## config.mk

```make
export PLATFORM = ihp-sg13g2
export DESIGN_NAME = cam_ctrl
export DESIGN_NICKNAME = d
export VERILOG_FILES = /design/src/rtl/cam_ctrl_pkg.sv /design/src/rtl/cam_free_finder.sv /design/src/rtl/cam_ctrl.sv
export SDC_FILE = /design/constraint.sdc
export NUM_CORES = 1
export LEC_CHECK = 0
export BUFFER_PORTS_ARGS = -buffer_cell sg13g2_buf_2
export CAP_MARGIN = 0
export CORE_UTILIZATION = 40
export CTS_CLUSTER_DIAMETER = 60
export DETAILED_ROUTE_END_ITERATION = 10
export SKIP_CTS_REPAIR_TIMING = 1
export SYNTH_ARGS = -nofsm -noshare
export SYNTH_HDL_FRONTEND = slang
export SYNTH_SLANG_ARGS = --single-unit
```

## constraint.sdc

```tcl
create_clock -name clk_i -period 3.22 [get_ports clk_i]
set_clock_uncertainty 0.2 [all_clocks]
set_input_delay 0.161 -clock clk_i [delete_from_list [all_inputs] [get_ports clk_i]]
set_output_delay 0.161 -clock clk_i [all_outputs]
set_load 0.005 [all_outputs]
```

## src/rtl/cam_ctrl_pkg.sv

```systemverilog
`default_nettype none
// ============================================================================
//  Module   : cam_ctrl_pkg
//  Purpose  : Shared types for the CAM command sequencer: command opcodes,
//             sequencer states and the row-count derivation.
//  Revision : 1.0  initial release
// ============================================================================
package cam_ctrl_pkg;

    // Command opcodes as they appear on cmd_op_i
    typedef enum logic [1:0] {
        OP_LOOKUP = 2'b00,
        OP_INSERT = 2'b01,
        OP_READ   = 2'b10,
        OP_RSVD   = 2'b11
    } cam_op_e;

    // Sequencer states
    typedef enum logic [2:0] {
        ST_IDLE  = 3'd0,
        ST_SRCH  = 3'd1,
        ST_CHK   = 3'd2,
        ST_WR    = 3'd3,
        ST_RD    = 3'd4,
        ST_RDCAP = 3'd5,
        ST_RESP  = 3'd6
    } cam_ctrl_state_e;

    // Number of CAM rows addressed by an index of the given width
    function automatic int cam_depth(input int addr_width);
        return 1 << addr_width;
    endfunction

endpackage : cam_ctrl_pkg
`default_nettype wire

```

## src/rtl/cam_free_finder.sv

```systemverilog
`default_nettype none
// ============================================================================
//  Module   : cam_free_finder
//  Purpose  : Combinational lowest-zero finder over the occupancy bitmap.
//  Ports    : i_occ        - occupancy bitmap, one bit per CAM row
//             o_free_index - lowest row whose occupancy bit is 0
//             o_any_free   - at least one row is free
//  Revision : 1.0  initial release
// ============================================================================
module cam_free_finder
    import cam_ctrl_pkg::*;
#(
    parameter int ADDR_WIDTH = 5,
    localparam int DEPTH     = cam_depth(ADDR_WIDTH)
) (
    input  logic [DEPTH-1:0]      i_occ,
    output logic [ADDR_WIDTH-1:0] o_free_index,
    output logic                  o_any_free
);

    logic [ADDR_WIDTH-1:0] w_free_index;
    logic                  w_any_free;

    // Scan from the top down so the last hit written is the lowest free row
    always_comb begin
        w_free_index = '0;
        w_any_free   = 1'b0;
        for (int i = DEPTH - 1; i >= 0; i--) begin
            if (!i_occ[i]) begin
                w_free_index = ADDR_WIDTH'(i);
                w_any_free   = 1'b1;
            end
        end
    end

    assign o_free_index = w_free_index;
    assign o_any_free   = w_any_free;

endmodule : cam_free_finder
`default_nettype wire

```

## src/rtl/cam_ctrl.sv

```systemverilog
`default_nettype none
// ============================================================================
//  Module   : cam_ctrl
//  Purpose  : Command-level sequencer in front of a CAM. Accepts LOOKUP,
//             INSERT and READ commands, drives the CAM search/write/read
//             ports in a fixed cycle sequence, tracks row occupancy to
//             allocate free rows (round-robin eviction when full) and returns
//             one response per command.
//  Ports    : clk_i, rst_i                    - clock, sync active-high reset
//             cmd_*                           - command valid/ready channel
//             rsp_*                           - response valid/ready channel
//             cam_read_* / cam_write_* /
//             cam_search_*                    - CAM port drive and results
//  Revision : 1.0  initial release
// ============================================================================
module cam_ctrl
    import cam_ctrl_pkg::*;
#(
    parameter int WIDTH      = 32,
    parameter int ADDR_WIDTH = 5
) (
    input  logic                  clk_i,
    input  logic                  rst_i,
    // command channel
    input  logic                  cmd_valid_i,
    output logic                  cmd_ready_o,
    input  logic [1:0]            cmd_op_i,
    input  logic [WIDTH-1:0]      cmd_key_i,
    input  logic [ADDR_WIDTH-1:0] cmd_index_i,
    // response channel
    output logic                  rsp_valid_o,
    input  logic                  rsp_ready_i,
    output logic                  rsp_hit_o,
    output logic [ADDR_WIDTH-1:0] rsp_index_o,
    output logic [WIDTH-1:0]      rsp_data_o,
    output logic                  rsp_evict_o,
    output logic                  rsp_err_o,
    // CAM drive
    output logic                  cam_read_enable_o,
    output logic [ADDR_WIDTH-1:0] cam_read_index_o,
    output logic                  cam_write_enable_o,
    output logic [ADDR_WIDTH-1:0] cam_write_index_o,
    output logic [WIDTH-1:0]      cam_write_data_o,
    output logic                  cam_search_enable_o,
    output logic [WIDTH-1:0]      cam_search_data_o,
    // CAM results
    input  logic                  cam_read_valid_i,
    input  logic [WIDTH-1:0]      cam_read_value_i,
    input  logic                  cam_search_valid_i,
    input  logic [ADDR_WIDTH-1:0] cam_search_index_i
);

    localparam int DEPTH = cam_depth(ADDR_WIDTH);

    cam_ctrl_state_e       r_state;
    cam_op_e               r_op;
    logic [WIDTH-1:0]      r_key;
    logic [ADDR_WIDTH-1:0] r_index;
    logic [DEPTH-1:0]      r_occ;
    logic [ADDR_WIDTH-1:0] r_rr;

    logic                  r_cmd_ready;
    logic                  r_rsp_valid;
    logic                  r_rsp_hit;
    logic [ADDR_WIDTH-1:0] r_rsp_index;
    logic [WIDTH-1:0]      r_rsp_data;
    logic                  r_rsp_evict;
    logic                  r_rsp_err;
    logic                  r_rd_en;
    logic [ADDR_WIDTH-1:0] r_rd_index;
    logic                  r_wr_en;
    logic [ADDR_WIDTH-1:0] r_wr_index;
    logic [WIDTH-1:0]      r_wr_data;
    logic                  r_srch_en;
    logic [WIDTH-1:0]      r_srch_data;

    logic [ADDR_WIDTH-1:0] w_free_index;
    logic                  w_any_free;
    logic [ADDR_WIDTH-1:0] w_target;

    cam_free_finder #(
        .ADDR_WIDTH (ADDR_WIDTH)
    ) u_free_finder (
        .i_occ        (r_occ),
        .o_free_index (w_free_index),
        .o_any_free   (w_any_free)
    );

    // A free row always wins; only a full CAM falls back to the round-robin victim
    assign w_target = w_any_free ? w_free_index : r_rr;

    always_ff @(posedge clk_i) begin
        if (rst_i) begin
            r_state     <= ST_IDLE;
            r_op        <= OP_LOOKUP;
            r_key       <= '0;
            r_index     <= '0;
            r_occ       <= '0;
            r_rr        <= '0;
            r_cmd_ready <= 1'b1;
            r_rsp_valid <= 1'b0;
            r_rsp_hit   <= 1'b0;
            r_rsp_index <= '0;
            r_rsp_data  <= '0;
            r_rsp_evict <= 1'b0;
            r_rsp_err   <= 1'b0;
            r_rd_en     <= 1'b0;
            r_rd_index  <= '0;
            r_wr_en     <= 1'b0;
            r_wr_index  <= '0;
            r_wr_data   <= '0;
            r_srch_en   <= 1'b0;
            r_srch_data <= '0;
        end else begin
            case (r_state)
                ST_IDLE: begin
                    if (cmd_valid_i) begin
                        r_cmd_ready <= 1'b0;
                        r_op        <= cam_op_e'(cmd_op_i);
                        r_key       <= cmd_key_i;
                        r_index     <= cmd_index_i;
                        case (cam_op_e'(cmd_op_i))
                            OP_LOOKUP, OP_INSERT: begin
                                r_state     <= ST_SRCH;
                                r_srch_en   <= 1'b1;
                                r_srch_data <= cmd_key_i;
                            end
                            OP_READ: begin
                                r_state    <= ST_RD;
                                r_rd_en    <= 1'b1;
                                r_rd_index <= cmd_index_i;
                            end
                            default: begin
                                r_state     <= ST_RESP;
                                r_rsp_valid <= 1'b1;
                                r_rsp_err   <= 1'b1;
                            end
                        endcase
                    end
                end

                ST_SRCH: begin
                    // CAM registers the search result at this edge
                    r_srch_en   <= 1'b0;
                    r_srch_data <= '0;
                    r_state     <= ST_CHK;
                end

                ST_CHK: begin
                    if (cam_search_valid_i) begin
                        // Key present: report it, never write (even for INSERT)
                        r_rsp_hit   <= 1'b1;
                        r_rsp_index <= cam_search_index_i;
                        r_rsp_valid <= 1'b1;
                        r_state     <= ST_RESP;
                    end else if (r_op == OP_INSERT) begin
                        r_rsp_evict <= ~w_any_free;
                        if (!w_any_free) begin
                            r_rr <= r_rr + ADDR_WIDTH'(1);
                        end
                        r_wr_en    <= 1'b1;
                        r_wr_index <= w_target;
                        r_wr_data  <= r_key;
                        r_state    <= ST_WR;
                    end else begin
                        r_rsp_hit   <= 1'b0;
                        r_rsp_index <= '0;
                        r_rsp_valid <= 1'b1;
                        r_state     <= ST_RESP;
                    end
                end

                ST_WR: begin
                    r_occ[r_wr_index] <= 1'b1;
                    r_rsp_index       <= r_wr_index;
                    r_wr_en           <= 1'b0;
                    r_wr_index        <= '0;
                    r_wr_data         <= '0;
                    r_rsp_valid       <= 1'b1;
                    r_state           <= ST_RESP;
                end

                ST_RD: begin
                    r_rd_en    <= 1'b0;
                    r_rd_index <= '0;
                    r_state    <= ST_RDCAP;
                end

                ST_RDCAP: begin
                    r_rsp_data  <= cam_read_value_i;
                    r_rsp_hit   <= cam_read_valid_i;
                    r_rsp_index <= r_index;
                    r_rsp_valid <= 1'b1;
                    r_state     <= ST_RESP;
                end

                ST_RESP: begin
                    if (rsp_ready_i) begin
                        r_rsp_valid <= 1'b0;
                        r_rsp_hit   <= 1'b0;
                        r_rsp_index <= '0;
                        r_rsp_data  <= '0;
                        r_rsp_evict <= 1'b0;
                        r_rsp_err   <= 1'b0;
                        r_cmd_ready <= 1'b1;
                        r_state     <= ST_IDLE;
                    end
                end

                default: begin
                    r_state     <= ST_IDLE;
                    r_cmd_ready <= 1'b1;
                end
            endcase
        end
    end

    assign cmd_ready_o         = r_cmd_ready;
    assign rsp_valid_o         = r_rsp_valid;
    assign rsp_hit_o           = r_rsp_hit;
    assign rsp_index_o         = r_rsp_index;
    assign rsp_data_o          = r_rsp_data;
    assign rsp_evict_o         = r_rsp_evict;
    assign rsp_err_o           = r_rsp_err;
    assign cam_read_enable_o   = r_rd_en;
    assign cam_read_index_o    = r_rd_index;
    assign cam_write_enable_o  = r_wr_en;
    assign cam_write_index_o   = r_wr_index;
    assign cam_write_data_o    = r_wr_data;
    assign cam_search_enable_o = r_srch_en;
    assign cam_search_data_o   = r_srch_data;

endmodule : cam_ctrl
`default_nettype wire

```

==> summary.md, run 1 <==
| Metric | Value |
|---|---|
| Avg Cell Area, Syn | 17.1 µm² |
| Vias in the first global route | 8088 |
| Core area | 39400 µm² |
| CTS Buf Count | 49 |
| Post-synthesis compound-gate area fraction | 14.6% |
| Main combinational cell family by area after synthesis | simple AND/OR/NAND/NOR gates |
| Max-fanout violation count | 1 |
| Relative slew slack | 68.5% |
| First-pass GRT wire length | 54.2 mm |
| Post-DP HPWL | 28.2 mm |
| N_diodes | 0 |
| Clk sink count | 198 |
| Largest net degree at the start of global routing | 17 |
| Worst path buffer plus inverter count | 5 |
| Pwr per Cell Area | 291 nW/µm² |
| Critical path class | reg2reg |
| Area grow syn2layout | 38.9% |
| Clock-pin transition on the worst setup and hold timing paths | 0.03 ns |
| Pins Over Slew Limit | 0 |
| Latest clock arrival within the worst-skew pair | 0.38 ns |
| Seq/Total Area, Yosys | 60.0% |
| Layout Nets | 1576 |
| Die W | 236 µm |
| CP peak stage delay | 0.38 ns |
| Well-Tap Cells | 0 |
| Tcrit/Tclk final | 68.1% |
| Critical-path top delay cell | dlygate4sd3_1 |
| WL Metal4 | 726 µm |
| Worst Hold Depth | 2 |
| Post-route DRC | 0 |
| Run status | finished, violations left |
| Gr usage total | 8.30% |
| Max Cap Violations | 0 |
| Grt total ovfl | 0 |
| Gpl congestion | 0.514 |
| Vias per inst | 5.45 |
| Port bufs | 200 |
| I/O pin total | 201 |
| CP most frequent cell | buf_1 |
| Violated checks | max-fanout violations |
| Hold Path Class | reg2reg |
| Cell count after synthesis | 944 |
| Setup TNS | 0 ns |
| Worst slew pin tran | 0.791 ns |
| Clk buf depth | 3 |
| DR WL/cell | 24.7 µm |
| Detail Route Antenna Nets | 0 |
| Final hold viol count | 0 |
| Synth Warn # | 1 |
| Commonest non-fill, non-tap cell in the layout | buf_2 |
| Yosys cell types | 31 |
| WL final | 37.0 mm |
| Top sig layer | Metal4 |
| Startpoint Class | register |
| TritonCTS clock tree | done |
| Core Rows | 52 |
| Setup crit end kind | register |
| Most frequent cells in the layout | buf_2, dfrbpq_1, tiehi, a21oi_1, nand2_1 |
| Mux cell area share after synthesis | 0% |
| Required time worst endpoint | 3.28 ns |
| Initial antenna violation count | 0 |
| DIE HEIGHT | 236 µm |
| Ratio of cells with drive above 1 in the final layout | 17.0% |
| Leak | 1200 nW |
| Delay-heaviest family, CP | buffers and inverters |
| First-pass DRT Iterations | 4 |
| H-tree Lvls | 5 |
| Number of synthesized register bits | 198 |
| FF-to-FF path depth | 9 |
| Data arrival, critical path | 2.25 ns |
| Synth Cell Area | 16200 µm² |
| Final core occ | 57.0% |
| Metal2 wire length | 19.8 mm |
| RSZ-0062 raised after global routing | false |
| CP cell instances | buf_1 -> buf_1 -> nor2b_1 -> and2_1 -> buf_1 -> buf_1 -> nand2_1 -> a21oi_1 -> dlygate4sd3_1 |
| Maximum clock frequency | 0.456 GHz |
| Xor/xnor cell area share of the yosys netlist | 0.449% |
| Simple-gate portion of the synthesized area | 20.8% |
| Min Tclk post-route | 2.19 ns |
| Worst vdd ir | 6300 µV |
| CP Depth | 9 |
| Metal3 wire length | 16.5 mm |
| Crit Path Max Fanout | 8 |
| Initial core utilization | 41.0% |
| Die area | 55800 µm² |
| Root buf cell | buf_8 |
| # setup viols final | 0 |
| Starting DRT DRC Count | 410 |
| Via count | 8162 |
## kinds of logic after synthesis
family | Yosys count
and+or+nand+nor | 398
AOI/OAI and AO/OA | 246
DFF | 198
buffers and inverters | 96
xor gates and xnor gates | 5
other | 1
## flip-flops by register name, indices dropped and copies added (netlist names), 2 cells and up
| register | cells |
|---|---|
| r_rr | 5 |
| rsp_data_o | 32 |
| cam_read_index_o | 5 |
| cam_search_data_o | 32 |
| r_index | 5 |
| r_key | 32 |
| r_occ | 32 |
| cam_write_data_o | 32 |
| r_state | 3 |
| r_op | 2 |
| rsp_index_o | 5 |
| cam_write_index_o | 5 |
## report_power, final
group | internal [mW] | switching [mW]
registers | 3.56 | 0.0611
clock network | 1.48 | 0.751
logic | 0.300 | 0.384
## final cells by class
type / instances / area [µm²]
clock buffer: 49 / 1500
sequential: 198 / 9700
timing repair buffer: 375 / 3880
inverter: 23 / 125
tie: 198 / 1440
fill: 2112 / 17000
clock inverter: 6 / 32.7
multi-input combinational: 649 / 5800
## routing by layer
metal | vias up | track usage [%]
Metal3 | 113 | 13.6
Metal4 | 0 | 0.125
Metal5 | - | 0
Metal1 | 4314 | -
Metal2 | 3735 | 20.0
## through the flow
stage / setup slack (ns) / cell area (µm²) / cells / power [mW] / hold WS [ns]
after floorplan: 1.63 / 17600 / 1141 / 4.00 / 0.0668
after detailed placement: 1.14 / 19500 / 1355 / 4.25 / 0.0830
after CTS: 1.11 / 21000 / 1410 / 6.49 / -0.282
after global routing: 0.863 / 22500 / 1498 / 6.75 / 0.0751
final: 1.03 / 22500 / 1498 / 6.54 / 0.0842
after global placement: 1.20 / 19500 / 1355 / 4.25 / 0.0790
## cells in the mapped netlist, drive strengths merged
| library cell | count | share of area, % |
|---|---|---|
| a21oi | 162 | 9.1 |
| a221oi | 5 | 0.45 |
| a22oi | 56 | 3.8 |
| and2 | 11 | 0.62 |
| and3 | 4 | 0.31 |
| and4 | 3 | 0.27 |
| buf | 73 | 3.4 |
| dfrbpq | 198 | 60 |
| inv | 23 | 0.77 |
| nand2 | 155 | 7.0 |
| nand2b | 7 | 0.39 |
| nand3 | 41 | 2.3 |
| nand3b | 29 | 2.3 |
| nand4 | 14 | 0.94 |
| nor2 | 98 | 4.4 |
| nor2b | 10 | 0.58 |
| nor3 | 17 | 1.0 |
| nor4 | 4 | 0.40 |
| o21ai | 23 | 1.3 |
| or2 | 3 | 0.17 |
| or3 | 1 | 0.079 |
| or4 | 1 | 0.090 |
| tiehi | 1 | 0.045 |
| xnor2 | 1 | 0.090 |
| xor2 | 4 | 0.36 |
## final timing paths
kind                            slack, ns  startpoint              to
worst max-delay path                 1.03  r_state[0]  rsp_data_o[23]
worst max register to register       1.03  r_state[0]  rsp_data_o[23]
worst min register to register       0.08   rsp_err_o       rsp_err_o
worst min-delay path                 0.08   rsp_err_o       rsp_err_o
## worst min-delay path, stage by stage (launching register included)
cell and delay, ns:
dfrbpq_1 0.17, a21oi_1 0.04, nor3_1 0.04
Note: power is estimated with default switching activity, not from simulation.
==> run 2: changes to the inputs <==
==> constraint.sdc (replaced) <==
create_clock -name clk_i -period 2 [get_ports clk_i]
set_clock_uncertainty 0.2 [all_clocks]
set_input_delay 0.1 -clock clk_i [delete_from_list [all_inputs] [get_ports clk_i]]
set_output_delay 0.1 -clock clk_i [all_outputs]
set_load 0.005 [all_outputs]
==> summary.md, run 2 (synthesis gave the netlist of run 1 again) <==
| Metric | Value |
|---|---|
| Run status | finished, violations left |
| Violated checks | max-fanout violations |
| Maximum clock frequency | 0.540 GHz |
| Max-fanout violation count | 1 |
| H-tree Lvls | 5 |
| Vias per inst | 5.40 |
| Gr usage total | 8.41% |
| Initial antenna violation count | 0 |
| Required time worst endpoint | 2.05 ns |
| Post-DP HPWL | 28.8 mm |
| Min Tclk post-route | 1.85 ns |
| Critical path class | reg2reg |
| Root buf cell | buf_8 |
| Port bufs | 200 |
| CP peak stage delay | 0.38 ns |
| Clk sink count | 198 |
| Clock-pin transition on the worst setup and hold timing paths | 0.03 ns |
| CP cell instances | buf_4 -> nor2b_2 -> nand3_1 -> buf_2 -> nand3_1 -> a21oi_1 -> dlygate4sd3_1 |
| Relative slew slack | 82.6% |
| Well-Tap Cells | 0 |
| Final core occ | 57.4% |
| Int Power | 8.62 mW |
| Pins Over Slew Limit | 0 |
| Grt total ovfl | 0 |
| Hold Path Class | in2reg |
| Startpoint Class | register |
| CTS Buf Count | 49 |
| Pwr per Cell Area | 467 nW/µm² |
| DIE HEIGHT | 236 µm |
| Leak | 1200 nW |
| Layout Nets | 1593 |
| Core area | 39400 µm² |
| Largest net degree at the start of global routing | 17 |
| Worst vdd ir | 13200 µV |
| TritonCTS clock tree | done |
| Max Cap Violations | 0 |
| CP Depth | 7 |
| Area post-placement | 19700 µm² |
| Gate power share | 10.8% |
| Setup TNS | 0 ns |
| Latest clock arrival within the worst-skew pair | 0.37 ns |
| Core Rows | 52 |
| I/O pin total | 201 |
| RSZ-0062 raised after global routing | false |
| Sw Ratio | 18.4% |
| DR WL/cell | 24.9 µm |
| Clock share of power | 34.0% |
| Initial core utilization | 41.0% |
| Final hold viol count | 0 |
| Most frequent cells in the layout | buf_2, dfrbpq_1, tiehi, a21oi_1, nand2_1 |
| Detail Route Antenna Nets | 0 |
| Switch Pwr | 1.94 mW |
| Post-route DRC | 0 |
| Via count | 8174 |
| Sequential Power Share | 55.1% |
| Setup crit end kind | register |
| Total chip power | 10.6 mW |
| Data arrival, critical path | 1.90 ns |
| CP most frequent cell | nand3_1 |
| N_diodes | 0 |
| Delay-heaviest family, CP | buffers and inverters |
| Starting DRT DRC Count | 455 |
| Area grow syn2layout | 40.0% |
| Tcrit/Tclk final | 92.6% |
| Commonest non-fill, non-tap cell in the layout | buf_2 |
| Clk buf depth | 3 |
| First-pass GRT wire length | 54.9 mm |
| Worst slew pin tran | 0.436 ns |
| # setup viols final | 0 |
| Fin area | 22700 µm² |
| Gpl congestion | 0.513 |
| Ratio of cells with drive above 1 in the final layout | 17.7% |
| WL final | 37.7 mm |
| Crit Path Max Fanout | 8 |
| First-pass DRT Iterations | 5 |
| Worst Hold Depth | 4 |
| Critical-path top delay cell | dlygate4sd3_1 |
| Worst path buffer plus inverter count | 3 |
| Die W | 236 µm |
| Vias in the first global route | 8055 |
| FF-to-FF path depth | 7 |
| Die area | 55800 µm² |
-- run 2: power groups by stage --
| stage | Clock (mW) | Sequential [mW] | Combinational [mW] |
|---|---|---|---|
| global route | 3.81 | 5.84 | 1.27 |
| global placement | 0 | 5.87 | 1.02 |
| floorplan | 0 | 5.85 | 0.594 |
| CTS | 3.65 | 5.83 | 1.03 |
| finish | 3.60 | 5.83 | 1.14 |
| detailed placement | 0 | 5.88 | 1.03 |
-- run 2: cell type report --
| class | count | area [µm²] |
|---|---|---|
| flip-flops and latches | 198 | 9700 |
| fillers | 2071 | 16800 |
| multi-input cells | 649 | 5800 |
| clock inverters | 6 | 32.7 |
| inverters | 23 | 125 |
| clock buffers | 49 | 1500 |
| tie cells | 198 | 1440 |
| repair buffers | 392 | 4050 |
-- run 2: metrics by stage --
step                hold slack [ns]  std cells  worst slack, ns
finish                       0.0782       1515            0.149
global route                 0.0490       1515           0.0687
CTS                          -0.339       1430            0.228
detailed placement           0.0761       1375            0.271
global placement             0.0735       1375            0.297
floorplan                   0.00576       1141            0.410
-- run 2: worst paths after layout --
check	start	endpoint	slack [ns]
worst min register to register	rsp_err_o	rsp_err_o	0.08
worst max-delay path	r_state[0]	rsp_data_o[30]	0.15
worst min-delay path	cam_read_value_i[12]	rsp_data_o[12]	0.08
worst max register to register	r_state[0]	rsp_data_o[30]	0.15
-- run 2: worst min-delay path: cells and delay by family --
| kind | cells | cell delay (ns) |
|---|---|---|
| buf+inv | 2 | 0.44 |
| compound gates | 1 | 0.05 |
| simple gates | 1 | 0.03 |
-- run 2: metal layers --
layer	wire length [µm]	up-vias	share of wire, %	track usage (%)
Metal5	0	-	0	0
Metal4	815	0	2.2	0.148
Metal3	17100	132	45	14.1
Metal2	19800	3679	52	20.0
Metal1	-	4363	-	-
